Note: the PDK is modified. The flow below ran on ASAP7 with modified .lib files, in which the cells' delays, pin capacitances and power were randomly rescaled. The results are therefore not those of the original ASAP7. The other PDK files (.lef, .gds, wire RC) are unchanged.

### src/rtl/morse_key_segmenter.sv
// Morse key segmenter: times marks and spaces in tick units, classifies dits/dahs
// and emits one registered strobe per completed character and per word gap.
//
// state     | meaning
// ----------+------------------------------------------------
// IDLE      | key up, nothing pending, no word open
// MARK      | key down, timing the mark
// SPACE_SYM | key up, symbols pending, waiting for char gap
// SPACE_CHR | character emitted, waiting for word gap
module morse_key_segmenter #(
    parameter int MAX_LEN    = 6,
    parameter int LEN_W      = 3,
    parameter int CNT_W      = 6,
    parameter int GLITCH_MAX = 1,
    parameter int DAH_MIN    = 8,
    parameter int MARK_MAX   = 40,
    parameter int CHAR_GAP   = 8,
    parameter int WORD_GAP   = 20
) (
    input  logic               clk,
    input  logic               rst_n,
    input  logic               tick,
    input  logic               key,
    output logic [MAX_LEN-1:0] dits_dahs,
    output logic [LEN_W-1:0]   len,
    output logic               word_end,
    output logic               error,
    output logic               ce
);

    typedef enum logic [1:0] {
        IDLE      = 2'd0,
        MARK      = 2'd1,
        SPACE_SYM = 2'd2,
        SPACE_CHR = 2'd3
    } state_t;

    localparam logic [CNT_W-1:0] CNT_MAX  = {CNT_W{1'b1}};
    localparam logic [CNT_W-1:0] GLITCH_C = CNT_W'(GLITCH_MAX);
    localparam logic [CNT_W-1:0] DAH_C    = CNT_W'(DAH_MIN);
    localparam logic [CNT_W-1:0] MARK_C   = CNT_W'(MARK_MAX);
    localparam logic [CNT_W-1:0] CHR_LAST = CNT_W'(CHAR_GAP - 1);
    localparam logic [CNT_W-1:0] WRD_LAST = CNT_W'(WORD_GAP - 1);
    localparam logic [LEN_W-1:0] LEN_FULL = LEN_W'(MAX_LEN);

    state_t             state, state_nxt;
    logic [CNT_W-1:0]   cnt, cnt_nxt, cnt_inc;
    logic [MAX_LEN-1:0] pend_bits, pend_bits_nxt;
    logic [LEN_W-1:0]   pend_len, pend_len_nxt;
    logic               pend_err, pend_err_nxt;
    logic               chr_strobe, wrd_strobe;

    assign cnt_inc = (tick && (cnt != CNT_MAX)) ? cnt + 1'b1 : cnt;

    always_ff @(posedge clk or negedge rst_n) begin
        if (!rst_n) begin
            state     <= IDLE;
            cnt       <= '0;
            pend_bits <= '0;
            pend_len  <= '0;
            pend_err  <= 1'b0;
        end else begin
            state     <= state_nxt;
            cnt       <= cnt_nxt;
            pend_bits <= pend_bits_nxt;
            pend_len  <= pend_len_nxt;
            pend_err  <= pend_err_nxt;
        end
    end

    always_comb begin
        state_nxt     = state;
        cnt_nxt       = cnt_inc;
        pend_bits_nxt = pend_bits;
        pend_len_nxt  = pend_len;
        pend_err_nxt  = pend_err;
        chr_strobe    = 1'b0;
        wrd_strobe    = 1'b0;
        case (state)
            IDLE: begin
                if (key) begin
                    state_nxt = MARK;
                    cnt_nxt   = '0;
                end
            end
            MARK: begin
                if (!key) begin
                    cnt_nxt = '0;
                    if (cnt <= GLITCH_C) begin
                        state_nxt = (pend_len == '0) ? IDLE : SPACE_SYM;
                    end else begin
                        state_nxt = SPACE_SYM;
                        if (pend_len == LEN_FULL) begin
                            pend_err_nxt = 1'b1;
                        end else begin
                            pend_bits_nxt = {pend_bits[MAX_LEN-2:0], (cnt >= DAH_C)};
                            pend_len_nxt  = pend_len + 1'b1;
                            if (cnt > MARK_C) pend_err_nxt = 1'b1;
                        end
                    end
                end
            end
            SPACE_SYM: begin
                if (key) begin
                    state_nxt = MARK;
                    cnt_nxt   = '0;
                end else if (tick && (cnt == CHR_LAST)) begin
                    // counter keeps running into SPACE_CHR so the word gap is measured from the last mark
                    chr_strobe    = 1'b1;
                    state_nxt     = SPACE_CHR;
                    pend_bits_nxt = '0;
                    pend_len_nxt  = '0;
                    pend_err_nxt  = 1'b0;
                end
            end
            SPACE_CHR: begin
                if (key) begin
                    state_nxt = MARK;
                    cnt_nxt   = '0;
                end else if (tick && (cnt == WRD_LAST)) begin
                    wrd_strobe = 1'b1;
                    state_nxt  = IDLE;
                    cnt_nxt    = '0;
                end
            end
            default: begin
                state_nxt = IDLE;
                cnt_nxt   = '0;
            end
        endcase
    end

    always_ff @(posedge clk or negedge rst_n) begin
        if (!rst_n) begin
            ce        <= 1'b0;
            dits_dahs <= '0;
            len       <= '0;
            word_end  <= 1'b0;
            error     <= 1'b0;
        end else begin
            ce <= chr_strobe | wrd_strobe;
            if (chr_strobe) begin
                dits_dahs <= pend_bits;
                len       <= pend_len;
                word_end  <= 1'b0;
                error     <= pend_err;
            end else if (wrd_strobe) begin
                dits_dahs <= '0;
                len       <= '0;
                word_end  <= 1'b1;
                error     <= 1'b0;
            end
        end
    end

endmodule

### config.mk
export PLATFORM = asap7
export DESIGN_NAME = morse_key_segmenter
export DESIGN_NICKNAME = d
export VERILOG_FILES = /design/src/rtl/morse_key_segmenter.sv
export SDC_FILE = /design/constraint.sdc
export NUM_CORES = 1
export LEC_CHECK = 0
export BC_NLDM_LIB_FILES = /design/modified/asap7sc7p5t_AO_RVT_FF_nldm_211120.lib /design/modified/asap7sc7p5t_INVBUF_RVT_FF_nldm_220122.lib /design/modified/asap7sc7p5t_OA_RVT_FF_nldm_211120.lib /design/modified/asap7sc7p5t_SIMPLE_RVT_FF_nldm_211120.lib /design/modified/asap7sc7p5t_SEQ_RVT_FF_nldm_220123.lib
export BUFFER_PORTS_ARGS = -buffer_cell BUFx2_ASAP7_75t_R
export CAP_MARGIN = 20
export CORE_UTILIZATION = 45
export CORNER = BC
export DETAILED_ROUTE_END_ITERATION = 10
export HOLD_SLACK_MARGIN = 6.0
export RECOVER_POWER = 50
export SYNTH_ARGS = -nofsm -noshare
export SYNTH_HDL_FRONTEND = slang
export SYNTH_SLANG_ARGS = --single-unit
### constraint.sdc
# times in ps, capacitances in fF
create_clock -name clk -period 359 [get_ports clk]
set_clock_uncertainty 20 [all_clocks]
set_input_delay 35.9 -clock clk [delete_from_list [all_inputs] [get_ports clk]]
set_output_delay 35.9 -clock clk [all_outputs]
set_load 5 [all_outputs]
### asap7_excerpts/config.mk
# Excerpt of asap7/config.mk
# A value set with ?= is a default, which the design's own settings replace.
export DONT_USE_CELLS          = *x1p*_ASAP7* *xp*_ASAP7*
export DONT_USE_CELLS          += SDF* ICG*
export IO_PLACER_H             ?= M4
export IO_PLACER_V             ?= M5
export MIN_ROUTING_LAYER       ?= M2
export MIN_CLK_ROUTING_LAYER   ?= M4
export MAX_ROUTING_LAYER       ?= M7
### asap7_excerpts/tech.lef
# Excerpt of asap7/lef/asap7_tech_1x_201209.lef
LAYER M1
  TYPE ROUTING ;
  DIRECTION VERTICAL ;
  PITCH 0.036 ;
  WIDTH 0.018 ;
END M1
LAYER M2
  TYPE ROUTING ;
  DIRECTION HORIZONTAL ;
  WIDTH 0.018 ;
  PITCH 0.045 0.036 ;
END M2
LAYER M3
  TYPE ROUTING ;
  DIRECTION VERTICAL ;
  PITCH 0.036 ;
  WIDTH 0.018 ;
END M3
LAYER M4
  TYPE ROUTING ;
  DIRECTION HORIZONTAL ;
  PITCH 0.048 ;
  WIDTH 0.024 ;
END M4
LAYER M5
  TYPE ROUTING ;
  DIRECTION VERTICAL ;
  PITCH 0.048 ;
  WIDTH 0.024 ;
END M5
LAYER M6
  TYPE ROUTING ;
  DIRECTION HORIZONTAL ;
  PITCH 0.064 ;
  WIDTH 0.032 ;
END M6
LAYER M7
  TYPE ROUTING ;
  DIRECTION VERTICAL ;
  PITCH 0.064 ;
  WIDTH 0.032 ;
  TYPE ROUTING ;
  DIRECTION VERTICAL ;
END M7
# Excerpt of asap7/lef/asap7sc7p5t_28_R_1x_220121a.lef
SITE asap7sc7p5t
  CLASS CORE ;
  SIZE 0.054 BY 0.270 ;
END asap7sc7p5t
### asap7_excerpts/setRC.tcl
# Excerpt of asap7/setRC.tcl
# Resistance in kohm and capacitance in fF, per um of wire. Final timing uses extracted values instead.
set_layer_rc -layer M2 -resistance 4.62311E-02 -capacitance 1.84542E-01
set_layer_rc -layer M3 -resistance 3.63251E-02 -capacitance 1.53955E-01
set_layer_rc -layer M4 -resistance 2.03083E-02 -capacitance 1.89434E-01
set_layer_rc -layer M5 -resistance 1.93005E-02 -capacitance 1.71593E-01
set_layer_rc -layer M6 -resistance 1.18619E-02 -capacitance 1.76146E-01
set_layer_rc -layer M7 -resistance 1.25311E-02 -capacitance 1.47030E-01
set_wire_rc -signal -resistance 3.23151E-02 -capacitance 1.73323E-01
set_wire_rc -clock -resistance 5.13971E-02 -capacitance 1.44549E-01
### asap7_excerpts/modified/cells.lib
/* modified .lib: these are not the original PDK's values */
/* An excerpt, not the whole library; the values are the modified ones that the flow read. Cells:
   for some kinds of gate, the type with the most instances after synthesis (run 1). It also covers
   part of the worst setup path after synthesis (run 1). Delay tables are given for some arcs of
   that path, cut to the rows and columns near its slews and loads. Of an arc's conditions, only
   those that set its delay on the path are kept. The other tables are samples, cut to their first
   index points. Units and nominal conditions, the same in each file, are given once. Everything
   else is left out. */
/* /design/modified/asap7sc7p5t_AO_RVT_FF_nldm_211120.lib (modified) */
library (asap7sc7p5t_AO_RVT_FF_nldm_211120) {
  delay_model : table_lookup;
  capacitive_load_unit (1,ff);
  leakage_power_unit : "1pW";
  time_unit : "1ps";
  voltage_unit : "1V";
  nom_voltage : 0.77;
  lu_table_template (delay_template_7x7_x1) {
    variable_1 : input_net_transition;
    variable_2 : total_output_net_capacitance;
  }
  cell (AO21x1_ASAP7_75t_R) {
    area : 0.08748;
    leakage_power () {
      value : 64.7919;
    }
    pin (Y) {
      direction : output;
      function : "(A1 * A2) + (B)";
      max_capacitance : 46.08;
    }
    pin (A1) {
      direction : input;
      capacitance : 0.427806;
    }
    pin (A2) {
      direction : input;
      capacitance : 0.437579;
    }
    pin (B) {
      direction : input;
      capacitance : 0.437779;
    }
  }
  cell (AOI22x1_ASAP7_75t_R) {
    area : 0.1458;
    pin (Y) {
      direction : output;
      function : "(!A1 * !B1) + (!A1 * !B2) + (!A2 * !B1) + (!A2 * !B2)";
      max_capacitance : 46.08;
      timing () {
        related_pin : "A2";
        timing_sense : negative_unate;
        timing_type : combinational;
        when : "(A1 * !B1 * B2)";
        cell_fall (delay_template_7x7_x1) {
          index_1 ("20, 40");
          index_2 ("1.44, 2.88, 5.76");
          values ( \
            "9.471, 12.4496, 17.3879", \
            "11.8524, 15.7846, 21.962" \
          );
        }
      }
    }
    pin (A1) {
      direction : input;
      capacitance : 0.827248;
    }
    pin (A2) {
      direction : input;
      capacitance : 0.921122;
    }
    pin (B1) {
      direction : input;
      capacitance : 0.761201;
    }
    pin (B2) {
      direction : input;
      capacitance : 0.861506;
    }
  }
}
/* /design/modified/asap7sc7p5t_INVBUF_RVT_FF_nldm_220122.lib (modified) */
library (asap7sc7p5t_INVBUF_RVT_FF_nldm_211120) {
  lu_table_template (delay_template_7x7_x1) {
    variable_1 : input_net_transition;
    variable_2 : total_output_net_capacitance;
  }
  power_lut_template (power_template_7x7_x1) {
    variable_1 : input_transition_time;
    variable_2 : total_output_net_capacitance;
  }
  cell (BUFx6f_ASAP7_75t_R) {
    area : 0.1458;
    leakage_power () {
      value : 177.432;
    }
    pin (Y) {
      direction : output;
      function : "A";
      max_capacitance : 184.32;
      timing () {
        related_pin : "A";
        timing_sense : positive_unate;
        timing_type : combinational;
        cell_rise (delay_template_7x7_x1) {
          index_1 ("10, 20");
          index_2 ("2.88, 5.76");
          values ( \
            "15.4338, 17.4788", \
            "18.5014, 20.5701" \
          );
        }
      }
    }
    pin (A) {
      direction : input;
      capacitance : 0.946544;
    }
  }
  cell (INVx1_ASAP7_75t_R) {
    area : 0.04374;
    leakage_power () {
      value : 36.5301;
    }
    pin (Y) {
      direction : output;
      function : "!A";
      max_capacitance : 46.08;
      timing () {
        related_pin : "A";
        timing_sense : negative_unate;
        timing_type : combinational;
        cell_rise (delay_template_7x7_x1) {
          index_1 ("5, 10");
          index_2 ("0.72, 1.44, 2.88");
          values ( \
            "4.37585, 6.03971, 9.29781", \
            "5.62111, 7.45655, 10.7" \
          );
        }
      }
      internal_power () {
        related_pin : "A";
        rise_power (power_template_7x7_x1) {
          index_1 ("5, 10");
          index_2 ("0.72, 1.44");
          values ( \
            "0.212315, 0.218665", \
            "0.204423, 0.208245" \
          );
        }
      }
    }
    pin (A) {
      direction : input;
      capacitance : 0.629019;
    }
  }
}
/* /design/modified/asap7sc7p5t_OA_RVT_FF_nldm_211120.lib (modified) */
library (asap7sc7p5t_OA_RVT_FF_nldm_211120) {
  lu_table_template (delay_template_7x7_x1) {
    variable_1 : input_net_transition;
    variable_2 : total_output_net_capacitance;
  }
  power_lut_template (power_template_7x7_x1) {
    variable_1 : input_transition_time;
    variable_2 : total_output_net_capacitance;
  }
  cell (OAI22x1_ASAP7_75t_R) {
    area : 0.1458;
    leakage_power () {
      value : 140.491;
    }
    pin (Y) {
      direction : output;
      function : "(!A1 * !A2) + (!B1 * !B2)";
      max_capacitance : 46.08;
      timing () {
        related_pin : "A2";
        timing_sense : negative_unate;
        timing_type : combinational;
        when : "(!A1 * B1 * !B2)";
        cell_rise (delay_template_7x7_x1) {
          index_1 ("10, 20, 40");
          index_2 ("0.72, 1.44, 2.88");
          values ( \
            "8.16069, 9.9739, 13.5102", \
            "10.2122, 12.5453, 16.3904", \
            "13.1128, 16.139, 21.1149" \
          );
        }
      }
      internal_power () {
        related_pin : "B2";
        when : "(!A1 * A2 * !B1)";
        rise_power (power_template_7x7_x1) {
          index_1 ("5, 10, 20");
          index_2 ("0.72, 1.44, 2.88");
          values ( \
            "0.599869, 0.601462, 0.605284", \
            "0.58959, 0.590082, 0.596796", \
            "0.587735, 0.588927, 0.586258" \
          );
        }
      }
    }
    pin (A1) {
      direction : input;
      capacitance : 1.14973;
    }
    pin (A2) {
      direction : input;
      capacitance : 1.28178;
    }
    pin (B1) {
      direction : input;
      capacitance : 1.06021;
    }
    pin (B2) {
      direction : input;
      capacitance : 1.19929;
    }
  }
}
/* /design/modified/asap7sc7p5t_SIMPLE_RVT_FF_nldm_211120.lib (modified) */
library (asap7sc7p5t_SIMPLE_RVT_FF_nldm_250407) {
  lu_table_template (delay_template_7x7) {
    variable_1 : input_net_transition;
    variable_2 : total_output_net_capacitance;
  }
  cell (AND3x1_ASAP7_75t_R) {
    area : 0.08748;
    cell_leakage_power : 43.848;
    leakage_power () {
      value : 43.848;
    }
    pin (Y) {
      direction : output;
      function : "(A * B * C)";
      max_capacitance : 46.08;
    }
    pin (A) {
      direction : input;
      capacitance : 0.601056;
    }
    pin (B) {
      direction : input;
      capacitance : 0.563451;
    }
    pin (C) {
      direction : input;
      capacitance : 0.593784;
    }
  }
  cell (AND3x4_ASAP7_75t_R) {
    area : 0.20412;
    pin (Y) {
      direction : output;
      function : "(A * B * C)";
      max_capacitance : 184.32;
      timing () {
        related_pin : "A";
        timing_sense : positive_unate;
        timing_type : combinational;
        cell_rise (delay_template_7x7) {
          index_1 ("5, 10");
          index_2 ("2.88, 5.76, 11.52");
          values ( \
            "20.7972, 24.0448, 29.4362", \
            "22.3037, 25.5499, 30.9355" \
          );
        }
      }
    }
    pin (A) {
      direction : input;
      capacitance : 0.998439;
    }
    pin (B) {
      direction : input;
      capacitance : 0.957453;
    }
    pin (C) {
      direction : input;
      capacitance : 0.990095;
    }
  }
  cell (NAND3x1_ASAP7_75t_R) {
    area : 0.16038;
    cell_leakage_power : 120.079;
    leakage_power () {
      value : 120.079;
    }
    pin (Y) {
      direction : output;
      function : "(!A) + (!B) + (!C)";
      max_capacitance : 46.08;
      timing () {
        related_pin : "A";
        timing_sense : negative_unate;
        timing_type : combinational;
        cell_rise (delay_template_7x7) {
          index_1 ("5, 10");
          index_2 ("0.72, 1.44");
          values ( \
            "8.19905, 10.6798", \
            "10.0383, 12.4594" \
          );
        }
      }
    }
    pin (A) {
      direction : input;
      capacitance : 1.07972;
    }
    pin (B) {
      direction : input;
      capacitance : 1.05029;
    }
    pin (C) {
      direction : input;
      capacitance : 1.01339;
    }
  }
  cell (NOR2x1_ASAP7_75t_R) {
    area : 0.08748;
    cell_leakage_power : 51.3776;
    leakage_power () {
      value : 51.3776;
    }
    pin (Y) {
      direction : output;
      function : "(!A * !B)";
      max_capacitance : 46.08;
      timing () {
        related_pin : "A";
        timing_sense : negative_unate;
        timing_type : combinational;
        cell_rise (delay_template_7x7) {
          index_1 ("5, 10, 20");
          index_2 ("0.72, 1.44, 2.88");
          values ( \
            "8.23732, 10.5307, 15.0163", \
            "9.71692, 12.0835, 16.5916", \
            "11.6231, 14.4448, 19.4539" \
          );
        }
      }
    }
    pin (A) {
      direction : input;
      capacitance : 0.882446;
    }
    pin (B) {
      direction : input;
      capacitance : 0.894394;
    }
  }
  cell (OR3x1_ASAP7_75t_R) {
    area : 0.08748;
    cell_leakage_power : 46.5963;
    leakage_power () {
      value : 46.5963;
    }
    pin (Y) {
      direction : output;
      function : "(A) + (B) + (C)";
      max_capacitance : 46.08;
    }
    pin (A) {
      direction : input;
      capacitance : 0.666769;
    }
    pin (B) {
      direction : input;
      capacitance : 0.625451;
    }
    pin (C) {
      direction : input;
      capacitance : 0.659193;
    }
  }
  cell (OR4x1_ASAP7_75t_R) {
    area : 0.10206;
    pin (Y) {
      direction : output;
      function : "(A) + (B) + (C) + (D)";
      max_capacitance : 46.08;
      timing () {
        related_pin : "C";
        timing_sense : positive_unate;
        timing_type : combinational;
        cell_fall (delay_template_7x7) {
          index_1 ("10, 20");
          index_2 ("0.72, 1.44");
          values ( \
            "21.2416, 23.5943", \
            "22.6905, 25.0403" \
          );
        }
      }
    }
    pin (A) {
      direction : input;
      capacitance : 0.670069;
    }
    pin (B) {
      direction : input;
      capacitance : 0.625918;
    }
    pin (C) {
      direction : input;
      capacitance : 0.624581;
    }
    pin (D) {
      direction : input;
      capacitance : 0.643052;
    }
  }
  cell (TIEHIx1_ASAP7_75t_R) {
    area : 0.04374;
    cell_leakage_power : 0.726471;
    leakage_power () {
      value : 0.726471;
    }
    pin (H) {
      direction : output;
      function : "1";
    }
  }
  cell (XNOR2x2_ASAP7_75t_R) {
    area : 0.16038;
    cell_leakage_power : 95.7063;
    leakage_power () {
      value : 95.7063;
    }
    pin (Y) {
      direction : output;
      function : "(A * B) + (!A * !B)";
      max_capacitance : 92.16;
      timing () {
        related_pin : "A";
        timing_sense : non_unate;
        timing_type : combinational;
        cell_rise (delay_template_7x7) {
          index_1 ("5, 10, 20");
          index_2 ("1.44, 2.88");
          values ( \
            "18.2471, 20.2424", \
            "19.2638, 21.2639", \
            "21.0434, 23.0409" \
          );
        }
      }
    }
    pin (A) {
      direction : input;
      capacitance : 0.941549;
    }
    pin (B) {
      direction : input;
      capacitance : 0.882476;
    }
  }
}
/* /design/modified/asap7sc7p5t_SEQ_RVT_FF_nldm_220123.lib (modified) */
library (asap7sc7p5t_SEQ_RVT_FF_nldm_220123) {
  lu_table_template (delay_template_7x7) {
    variable_1 : input_net_transition;
    variable_2 : total_output_net_capacitance;
  }
  power_lut_template (passive_power_template_7x1) {
    variable_1 : input_transition_time;
  }
  cell (DFFASRHQNx1_ASAP7_75t_R) {
    area : 0.37908;
    leakage_power () {
      value : 167.79;
    }
    pin (QN) {
      direction : output;
      function : "IQN";
      max_capacitance : 46.08;
      timing () {
        related_pin : "CLK";
        timing_sense : non_unate;
        timing_type : rising_edge;
        cell_rise (delay_template_7x7) {
          index_1 ("5, 10, 20");
          index_2 ("0.72, 1.44");
          values ( \
            "29.5551, 32.3806", \
            "30.7672, 33.6008", \
            "32.9334, 35.7674" \
          );
        }
      }
    }
    pin (CLK) {
      direction : input;
      capacitance : 0.493089;
      internal_power () {
        when : "(!D * !RESETN * !SETN * !QN)";
        rise_power (passive_power_template_7x1) {
          index_1 ("5, 10, 20");
          values ( \
            "0.357915, 0.352736, 0.34772" \
          );
        }
      }
    }
    pin (D) {
      direction : input;
      capacitance : 0.61096;
    }
    pin (RESETN) {
      direction : input;
      capacitance : 0.786851;
    }
    pin (SETN) {
      direction : input;
      capacitance : 1.14117;
    }
    ff (IQN,IQNN) {
      clear : "!SETN";
      clocked_on : "CLK";
      next_state : "!D";
      preset : "!RESETN";
    }
  }
}
(results with the modified .lib)
Word-level counts from Yosys, hierarchy flattened
Index checks and enable logic that the tools add are counted.
Widths: inputs -> output; s select.
{"block": "classes", "add_sub_neg": 2, "n_eq_ne": 16, "n_reduce_logical": 11, "order_cmp": 3, "bitwise": 1, "muxes": 48}
{"operator": "$mux 6", "count": 12}
{"operator": "$mux 3", "count": 7}
{"operator": "$pmux 6 s3", "count": 1}
{"operator": "$mux 1", "count": 16}
{"operator": "$mux 2", "count": 8}
{"operator": "$ne 2x2->1 const B", "count": 6}
{"operator": "$pmux 6 s2", "count": 1}
{"operator": "$reduce_and 6->1", "count": 2}
{"operator": "$ne 3x3->1 const B", "count": 3}
{"operator": "$pmux 2 s4", "count": 1}
{"operator": "$add 6x1->6 const B", "count": 1}
{"operator": "$eq 6x3->1 const B", "count": 1}
{"operator": "$eq 6x5->1 const B", "count": 1}
{"operator": "$ge 6x4->1 const B", "count": 1}
{"operator": "$gt 6x6->1 const B", "count": 1}
{"operator": "$le 6x1->1 const B", "count": 1}
{"operator": "$ne 6x6->1 const B", "count": 1}
{"operator": "$pmux 3 s2", "count": 1}
{"operator": "$eq 2x2->1 const B", "count": 2}
{"operator": "$reduce_and 4->1", "count": 1}
{"operator": "$reduce_bool 2->1", "count": 2}
{"operator": "$add 3x1->3 const B", "count": 1}
{"operator": "$eq 3x3->1 const B", "count": 1}
{"operator": "$logic_and 1x1->1", "count": 3}
{"operator": "other kinds (6)", "count": 6}
{"block": "totals", "regBits": 30, "wordCells": 91, "inputBits": 4, "out_inout_bits": 12}

Depth between registers and ports, before layout
Gate-level depths: netlist (run 1).
{"block": "logic_depth", "depth_word": 7, "mapped_depth": 7, "mapped_depth_nobuf": 5}

Worst setup path before layout (run 1)
Ideal clock, no wire load.
{"block": "synth_timing", "path_kind": "register to register", "from": "register cnt[5]", "to": "register pend_bits[0]", "t_required_ps": 326.6, "arrival_ps": 166.6, "path_stages_with_launch": 8, "synth_period_minus_slack_ps": 198.9, "setup_slack_ps": 160.1, "path_cell_list": "DFFASRHQNx1 -> BUFx6f -> AND3x4 -> AND4x2 -> AOI22x1 -> OR4x1 -> BUFx6f -> OAI22x1"}
{"block": "synth_via", "elab_chain_cells": 5, "elab_cells_between_ends": 11, "cone_classes": "order compare (2); eq/ne (3); mux (4); reduce/logical (2)"}
{"item": "from (decl)", "line_no": "47", "rtl": "logic [CNT_W-1:0] cnt, cnt_nxt, cnt_inc;"}
{"item": "from (signal assigned)", "line_no": "64", "rtl": "cnt <= cnt_nxt;"}
{"item": "$ge 6x4->1", "line_no": "96", "rtl": "pend_bits_nxt = {pend_bits[MAX_LEN-2:0], (cnt >= DAH_C)};"}
{"item": "$mux 6", "line_no": "93", "rtl": "if (pend_len == LEN_FULL) begin"}
{"item": "$mux 6", "line_no": "89", "rtl": "if (cnt <= GLITCH_C) begin"}
{"item": "$mux 6", "line_no": "87", "rtl": "if (!key) begin"}
{"item": "$pmux 6 s2", "line_no": "79", "rtl": "case (state)"}
{"item": "to (signal assigned)", "line_no": "65", "rtl": "pend_bits <= pend_bits_nxt;"}
{"item": "to (decl)", "line_no": "48", "rtl": "logic [MAX_LEN-1:0] pend_bits, pend_bits_nxt;"}
Several ways; a longest one is shown, not always the timed one. The select of a mux whose other input is x is not followed.
A chain may end at the register's enable or synchronous reset.

Final worst setup path (run 1)
{"block": "layout_timing", "from": "register cnt[1]", "to": "register pend_bits[3]"}
{"block": "layout_via", "elab_chain_cells": 4, "elab_cells_between_ends": 6, "cone_classes": "order compare (1); eq/ne (3); reduce/logical (2)"}
{"item": "branches (longest 3 deep; another with $le 6x1->1)"}
{"item": "$reduce_and 6->1 (no source line) (*)"}
Mark *: on every way between the ends.

The excerpt's cells in the synthesized netlist (run 1)
{"lib_cell": "DFFASRHQNx1", "count": 30, "area_um2": 11.372}
{"lib_cell": "INVx1", "count": 26, "area_um2": 1.137}
{"lib_cell": "OAI22x1", "count": 16, "area_um2": 2.333}
{"lib_cell": "AND3x1", "count": 8, "area_um2": 0.700}
{"lib_cell": "NOR2x1", "count": 7, "area_um2": 0.612}
{"lib_cell": "OR3x1", "count": 7, "area_um2": 0.612}
{"lib_cell": "AO21x1", "count": 6, "area_um2": 0.525}
{"lib_cell": "BUFx6f", "count": 4, "area_um2": 0.583}
{"lib_cell": "NAND3x1", "count": 2, "area_um2": 0.321}
{"lib_cell": "AOI22x1", "count": 2, "area_um2": 0.292}
{"lib_cell": "OR4x1", "count": 2, "area_um2": 0.204}
{"lib_cell": "AND3x4", "count": 1, "area_um2": 0.204}
{"lib_cell": "XNOR2x2", "count": 1, "area_um2": 0.160}
{"lib_cell": "TIEHIx1", "count": 1, "area_um2": 0.044}
{"lib_cell": "other types (18)", "count": 38, "area_um2": 4.053}
{"lib_cell": "total", "count": 151, "area_um2": 23.153}

Cell delays on the worst setup path before layout (run 1)
Ideal clock, no wire load.
{"block": "synth_path_start", "path_kind": "register to register", "launch_clk_at_ps": 0.0}
{"lib_cell": "DFFASRHQNx1", "arc": "CLK -> QN", "edges": "rise -> rise", "input_slew_ps": 0.0, "fanout": 1, "load_fF": 0.95, "cell_delay_ps": 29.2}
{"lib_cell": "BUFx6f", "arc": "A -> Y", "edges": "rise -> rise", "input_slew_ps": 12.0, "fanout": 7, "load_fF": 4.49, "cell_delay_ps": 17.2}
{"lib_cell": "AND3x4", "arc": "A -> Y", "edges": "rise -> rise", "input_slew_ps": 9.6, "fanout": 5, "load_fF": 3.64, "cell_delay_ps": 23.0}
{"lib_cell": "AND4x2", "arc": "D -> Y", "edges": "rise -> rise", "input_slew_ps": 13.0, "fanout": 5, "load_fF": 3.52, "cell_delay_ps": 34.9}
{"lib_cell": "AOI22x1", "arc": "A2 -> Y", "edges": "rise -> fall", "input_slew_ps": 20.4, "fanout": 4, "load_fF": 2.45, "cell_delay_ps": 11.6}
{"lib_cell": "OR4x1", "arc": "C -> Y", "edges": "fall -> fall", "input_slew_ps": 16.2, "fanout": 1, "load_fF": 0.94, "cell_delay_ps": 22.9}
{"lib_cell": "BUFx6f", "arc": "A -> Y", "edges": "fall -> fall", "input_slew_ps": 9.1, "fanout": 7, "load_fF": 8.44, "cell_delay_ps": 19.3}
{"lib_cell": "OAI22x1", "arc": "A2 -> Y", "edges": "fall -> rise", "input_slew_ps": 12.8, "fanout": 1, "load_fF": 0.61, "cell_delay_ps": 8.4}
{"block": "synth_path_end", "arrival_ps": 166.6, "t_required_ps": 326.6, "setup_slack_ps": 160.1}

(results with the modified .lib)
==> results of run 1 <==
## worst paths after layout
kind / startpoint / end / slack (ps) / cells past startpoint
setup / recovery: cnt[1] / pend_bits[3] / 137 / 5
hold reg to reg: pend_err / error / 11 / 1
min in group asynchronous: rst_n / dits_dahs[3] / 10 / 2
setup reg to reg: cnt[1] / pend_bits[3] / 137 / 5
max in group asynchronous: rst_n / state[0] / 282 / 2
hold / removal: key / state[0] / 10 / 3
## logic make-up after synthesis
| family | share of synthesized area [%] |
|---|---|
| buffers and inverters | 10.4 |
| xor gates and xnor gates | 0.693 |
| and+or+nand+nor | 17.9 |
| AOI/OAI and AO/OA | 21.7 |
| DFF | 49.1 |
| other | 0.189 |
## cell usage in the layout, fill, tap and decap left out, types with 2 or more instances in the layout
cell	n
AND2x2	4
AND3x1	8
AND4x1	2
AND5x1	2
AO21x1	6
AOI21x1	3
AOI22x1	2
BUFx2	24
DFFASRHQNx1	30
INVx1	26
NAND2x1	2
NAND3x1	2
NOR2x1	7
OA211x2	2
OA21x2	3
OAI21x1	3
OAI22x1	16
OR2x2	2
OR3x1	7
OR4x1	2
OR5x1	2
TIEHIx1	30
## state kept, by name, indices dropped and copies added, names as in the netlist, 2 cells and up
signal,flops
dits_dahs,6
len,3
pend_bits,6
pend_len,3
cnt,6
state,2
## per-layer routing
layer	global-route usage [%]	up-vias	part of all wire, %
M7	0	-	0
M6	0	0	0
M5	2.15	0	2.9
M4	2.11	14	6.5
M3	12.9	66	55
M2	12.1	852	35
M1	-	574	-
## final cells by class
class	count	area [um2]
Clock buffer	7	0.714
Clock inverter	1	0.0583
Fill cell	276	23.2
Inverter	26	1.14
Multi-Input combinational cell	82	9.33
Sequential cell	30	11.4
Tap cell	52	1.52
Tie cell	30	1.31
Timing Repair Buffer	19	1.39
## power by group
group / switching (mW) / internal, mW / total [mW]
clock: 0.0403 / 0.0673 / 0.108
sequential: 0.0362 / 0.146 / 0.182
combinational: 0.0333 / 0.0481 / 0.0814
## critical path, delay by kind of cell (launching register included)
family	cells	cell delay, ps
flops	1	54
simple gates	3	105
compound gates	2	28
## what timing repair did
item,CTS,global route
hold endpoints to repair,36,0
hold buffers,4,0
gates resized for setup,0,0
setup buffers,0,0
==> metrics.cfg, run 1 <==
[timing]
fmax_mhz=4500
setup_viol=0
finalSetupTns_ps=0
min_period_ps=222
fin_crit_sh_pct=61.9
relSlewSlack_pct=63.1
fin_worst_hold_slack_ps=9.78
rsz0062_at_grt=false
hold_viol=0
setup_slack_ps=137
drv_slew=0
worst_pin_slew_ps=118

[critical_path]
criticalPathCategory=reg2reg
worstSetupEndpointType=register
crit_fanout=9
cpMaxStageDelayCell=DFFASRHQNx1
path_cells=NOR2x1 > AND4x2 > AOI22x1 > OR4x1 > OAI22x1
cp_data_required_time_ps=370
cp.arrival_ps=234
startpoint_type=register
max_stage_delay_ps=54

[hold_path]
hold_class=in2reg

[drt]
wl_m3_um=211
dr.pass1.iters=2
wl_per_cell_um=1.55
drtAntennaViolNets=0
vias_per_cell=6.10
wl_m4_um=25
remaining_drc_errors=0
via_count=1506
drt-total-wl_um=383
drt_iter0_drc=27
m2Wirelength_um=135

[place]
placed_area_um2=25.8
hpwl_um=283
place_inst=235
io_buffers=15
place_congestion=0.506
detailedPlace.worstSlack_ps=132

[pwr]
power.leakage_nw=12.1
peakVddDrop_mv=2.52
cellPowerDensity_nw_per_um2=13800
power.total_uw=371

[global_route]
grt_max_degree=31
grt_overflow=0
grt_pass1_vias=1512
grt_use_total_pct=6.05
grt_pass1_wl_um=661

[floorplanning]
dieArea_um2=84.1
fp-row-count=26
die-height_um=9.17
floorplan.initialDensity_pct=46.3
boundaryPins=16
core_um2=50.0
fp.dieW_um=9.17

[yosys]
netlist_top_cells_count=DFFASRHQNx1, INVx1, OAI22x1
syn_inst=151
synthArstFlopShare_pct=100
synth_most_common_cell=DFFASRHQNx1
syn-cell-area_um2=23.2
ys_top_cells_by_area=DFFASRHQNx1, OAI22x1, INVx1
ys_types=32
synth_top_area_share_pct=49.1
syn_area_per_cell_um2=0.153
ys_seq_area_share_pct=49.1
synth_top_area_cell=DFFASRHQNx1
synth_flop_cell=DFFASRHQNx1
ys_warn_count=1
ys_seq_elements=30

[clock_tree]
clock_latency_ps=42
clock_path_buffers=2
root_buffer=BUFx2
cts_tree=done
cts_sinks=30
path_clk_slew_ps=24
h-tree-depth=2
cts_buffers=5

[final_layout]
stdcell_area_um2=26.8
drive_above_1_share_pct=21.5
final_nets=198
antennaDiodeCount=0
final_util_pct=53.6
area_delta_synth_final_pct=15.9
finalNonFillerCells=247

[run]
drv_cap=0

[outcome]
status=finished, final reports clean

Power figures use the tool's default switching activity.
==> run 2: changes to the inputs <==
- clock period: 359 -> 210 ps (I/O delays scaled with it)
(results with the modified .lib)
==> run 2 against run 1 <==
Combinational power rose by 79%. Fmax rose by 9.3%. First-iteration DRC count fell by 3.7%. Core utilization rose by 1.9 points. Sequential power rose by 70%. Cell area rose by 3.6%. Clock power rose by 100%. Worst hold slack got worse by 1.9 ps. Non-clock buffer count rose by 9. Final cell count rose by 3.6%. Die area did not move. Largest power group unchanged.
==> metrics.cfg, run 2 (synthesis gave the netlist of run 1 again) <==
[pwr]
clockPowerShare_pct=32.5
power_switching_share_pct=29.1
p_int_uw=478
combPwrFrac_pct=21.7
pwr-share-seq_pct=45.8
p_sw_uw=196
power.leakage_nw=13.0
cellPowerDensity_nw_per_um2=24200
peakVddDrop_mv=6.86

[global_route]
grt_overflow=0
grt_use_total_pct=6.03
grt_max_degree=31
grt_pass1_vias=1435
grt_pass1_wl_um=661

[critical_path]
crit_fanout=7
worstSetupEndpointType=register
startpoint_type=register
criticalPathCategory=reg2reg
reg2reg_setup_slack_ps=7
cp_data_required_time_ps=221
cp.arrival_ps=215

[drt]
m2Wirelength_um=153
wl_m4_um=21
drt-total-wl_um=393
drt_iter0_drc=26
remaining_drc_errors=0
wl_per_cell_um=1.54
dr.pass1.iters=3
wl_m3_um=205
via_count=1562
drtAntennaViolNets=0
vias_per_cell=6.10

[clock_tree]
h-tree-depth=2
path_clk_slew_ps=28
cts_sinks=30
root_buffer=BUFx2
cts_resized=0
cts_tree=done
cts_setup_buffers=0
clock_latency_ps=44
cts_buffers=5
clock_path_buffers=2

[floorplanning]
fp-row-count=26
fp.dieW_um=9.17
die-height_um=9.17
core_um2=50.0
floorplan.initialDensity_pct=46.3
dieArea_um2=84.1
boundaryPins=16

[final_layout]
drive_above_1_share_pct=25.0
final_util_pct=55.5
final_cell_mix=DFFASRHQNx1, TIEHIx1, INVx1, BUFx2, OAI22x1
stdcell_area_um2=27.8
area_delta_synth_final_pct=20.0
largestRegisters=cnt (6), dits_dahs (6), pend_bits (6)
antennaDiodeCount=0
finalNonFillerCells=256
final_nets=207

[timing]
drv_slew=0
fin_crit_sh_pct=96.9
relSlewSlack_pct=64.7
fin_worst_hold_slack_ps=7.83
rsz0062_at_grt=false
setup_viol=0
hold_viol=0
worst_pin_slew_ps=113
min_period_ps=203
fmax_mhz=4920
finalSetupTns_ps=0

[hold_path]
hold_class=in2reg

[place]
io_buffers=15
place_congestion=0.522
hpwl_um=279
place_inst=242
placed_area_um2=26.4

[outcome]
status=finished, final reports clean

[run]
drv_cap=0

run 2: cell count changes in the layout (fill, tap and decap cells not counted), sizes merged:
cell / change
BUF: +8
INV: +1
run 2: cell type report:
class                      instances  area, um2
fill                             277       22.2
sequential                        30       11.4
multi-input combinational         82       9.33
timing repair buffer              28       2.20
tap                               52       1.52
tie                               30       1.31
inverter                          26       1.14
clock buffer                       6      0.802
clock inverter                     2      0.117
run 2: worst paths after layout:
kind / start / to / depth (start not counted)
min reg2reg: pend_err / error / 1
min: tick / cnt[0] / 5
max: cnt[5] / pend_bits[3] / 5
max in group asynchronous: rst_n / pend_len[0] / 3
max reg2reg: cnt[5] / pend_bits[3] / 5
min in group asynchronous: rst_n / dits_dahs[2] / 3
run 2: metrics by stage:
| step | power (mW) | setup slack, ps |
|---|---|---|
| after CTS | 0.677 | 6.57 |
| after floorplan | 0.451 | 11.1 |
| after global routing | 0.691 | 0.993 |
| final | 0.674 | 6.55 |
| after detailed placement | 0.457 | 12.2 |
| after global placement | 0.455 | 15.0 |
run 2: timing repair:
action                     4_1_cts  5_1_grt
hold buffers                     6        0
hold endpoints to repair        47        0
setup endpoints to repair        0        0
run 2: layer usage:
layer  track usage [%]  vias to the layer above  part of all wire (%)
M7                   0                        -                     0
M4                1.87                       14                   5.3
M6                   0                        0                     0
M3                12.1                       71                    52
M2                13.2                      885                    39
M5                2.15                        0                   3.1
M1                   -                      592                     -
run 2: worst max-delay path: stages (launching register included):
cell and delay [ps]:
DFFASRHQNx1 38, AND3x4 26, AND4x2 36, AOI22x1 13, OR4x1 42, OAI22x1 14
run 2: power by group through the flow:
| stage | Combinational, mW | Clock (mW) | Sequential (mW) |
|---|---|---|---|
| after floorplan | 0.158 | 0 | 0.294 |
| after global placement | 0.140 | 0 | 0.315 |
| after CTS | 0.146 | 0.222 | 0.309 |
| final | 0.146 | 0.219 | 0.309 |
| after global routing | 0.153 | 0.226 | 0.312 |
| after detailed placement | 0.142 | 0 | 0.315 |
==> run 3: changes to the inputs <==
- REMOVE_ABC_BUFFERS: default -> 1
(results with the modified .lib)
==> run 3 against run 2 <==
Non-clock buffer count increased by 2. Wire length up 1.8%. Final cell count increased by 0.78%. Global-route usage up 0.22 points. Core utilization grew 1.4 points. Via count is 2.6% lower. Combinational power about the same. Setup slack better by 0.61 ps. Register-to-register slack about the same. First-iteration DRC count up 42%. Flip-flop and latch count is the same.
==> metrics.cfg, run 3 (synthesis gave the netlist of run 1 again) <==
[clock_tree]
cts_buffers=5
cts_tree=done
cts_setup_buffers=0
h-tree-depth=2
clock_path_buffers=2
clock_latency_ps=44
cts_sinks=30
root_buffer=BUFx2
path_clk_slew_ps=28

[critical_path]
worstSetupEndpointType=register
criticalPathCategory=reg2reg
startpoint_type=register
cp.arrival_ps=215
crit_fanout=7
cp_data_required_time_ps=222

[drt]
remaining_drc_errors=0
drt_iter0_drc=37
drt-total-wl_um=400
wl_per_cell_um=1.55
via_count=1521
vias_per_cell=5.90
drtAntennaViolNets=0
dr.pass1.iters=3

[floorplanning]
dieArea_um2=84.1
boundaryPins=16
floorplan.initialDensity_pct=46.3
fp.dieW_um=9.17
die-height_um=9.17
core_um2=50.0
fp-row-count=26

[timing]
rsz0062_at_grt=false
worst_pin_slew_ps=112
fmax_mhz=4930
setup_viol=0
relSlewSlack_pct=64.8
drv_slew=0
min_period_ps=203
fin_worst_hold_slack_ps=11.1
hold_viol=0
finalSetupTns_ps=0
fin_crit_sh_pct=96.6

[pwr]
power.leakage_nw=13.4
peakVddDrop_mv=7.42
cellPowerDensity_nw_per_um2=28400

[global_route]
grt_pass1_wl_um=681
grt_pass1_vias=1451
grt_overflow=0
grt_max_degree=31
grt_use_total_pct=6.25

[final_layout]
drive_above_1_share_pct=25.7
final_cell_mix=DFFASRHQNx1, TIEHIx1, BUFx2, INVx1, OAI22x1
largestRegisters=cnt (6), dits_dahs (6), pend_bits (6)
final_nets=209
fillerInstances=278
stdcell_area_um2=28.5
antennaDiodeCount=0
area_delta_synth_final_pct=23.0

[place]
hpwl_um=287
placed_area_um2=26.3
io_buffers=15
place_congestion=0.498

[outcome]
status=finished, final reports clean

[hold_path]
hold_class=reg2reg

[run]
drv_cap=0

[run 3: changes by cell type in the layout (fill, tap and decap cells not counted), sizes merged]
cell  previous run  this run
BUF             34        38
INV             28        26
[run 3: area by class of cell]
| type | count | area (um2) | area share (%) |
|---|---|---|---|
| well taps | 52 | 1.52 | 5.33 |
| repair buffers | 30 | 2.33 | 8.19 |
| tie cells | 30 | 1.31 | 4.61 |
| flip-flops and latches | 30 | 11.4 | 39.9 |
| clock buffers | 8 | 1.47 | 5.17 |
| multi-input cells | 82 | 9.33 | 32.8 |
| inverters | 26 | 1.14 | 3.99 |
[run 3: critical path, cell delays in order (launching register included)]
cell and delay, ps:
DFFASRHQNx1 42, NOR2x1 19, AND4x2 38, AOI22x1 13
OR4x1 42, OAI22x1 15
[run 3: power by group]
| part | leakage [nW] | internal, mW | switching [mW] |
|---|---|---|---|
| registers | 3.11 | 0.250 | 0.0587 |
| logic | 9.40 | 0.0877 | 0.0612 |
| clock network | 0.924 | 0.276 | 0.0752 |
| total | 13.4 | 0.613 | 0.195 |
[run 3: metal layers]
layer  routed length [um]  part of all wire (%)  track usage, %  up-vias
M7                      0                     0               0        -
M6                      0                     0               0        0
M5                     10                   2.5            1.90        0
M4                     18                   4.5            2.11       10
M3                    216                    54            13.1       47
M2                    154                    39            13.1      868
M1                      -                     -               -      596
[run 3: stage by stage]
step                      setup WS [ps]  utilization, %  total power, mW  std cells
final                              7.16            56.9            0.808        258
after global placement             15.1            52.7            0.454        241
after CTS                          7.45            56.9            0.811        258
after detailed placement           12.0            52.7            0.456        241
after global routing               1.93            56.9            0.828        258
after floorplan                    8.02               -            0.431        168
[run 3: timing repair]
item                                   4_1_cts  5_1_grt
endpoints found under the hold margin       49        0
hold buffers                                 9        0
setup endpoints to repair                    0        0
gates resized for setup                      0        0
[run 3: final timing paths]
check	slack, ps	endpoint	from	cells after the start
worst min-delay path	11	len[0]	len[0]	1
worst max-delay path	7	pend_bits[2]	cnt[0]	5
max in group asynchronous	137	state[0]	rst_n	3
min in group asynchronous	11	dits_dahs[3]	rst_n	3
worst min register to register	11	len[0]	len[0]	1
worst max register to register	7	pend_bits[2]	cnt[0]	5
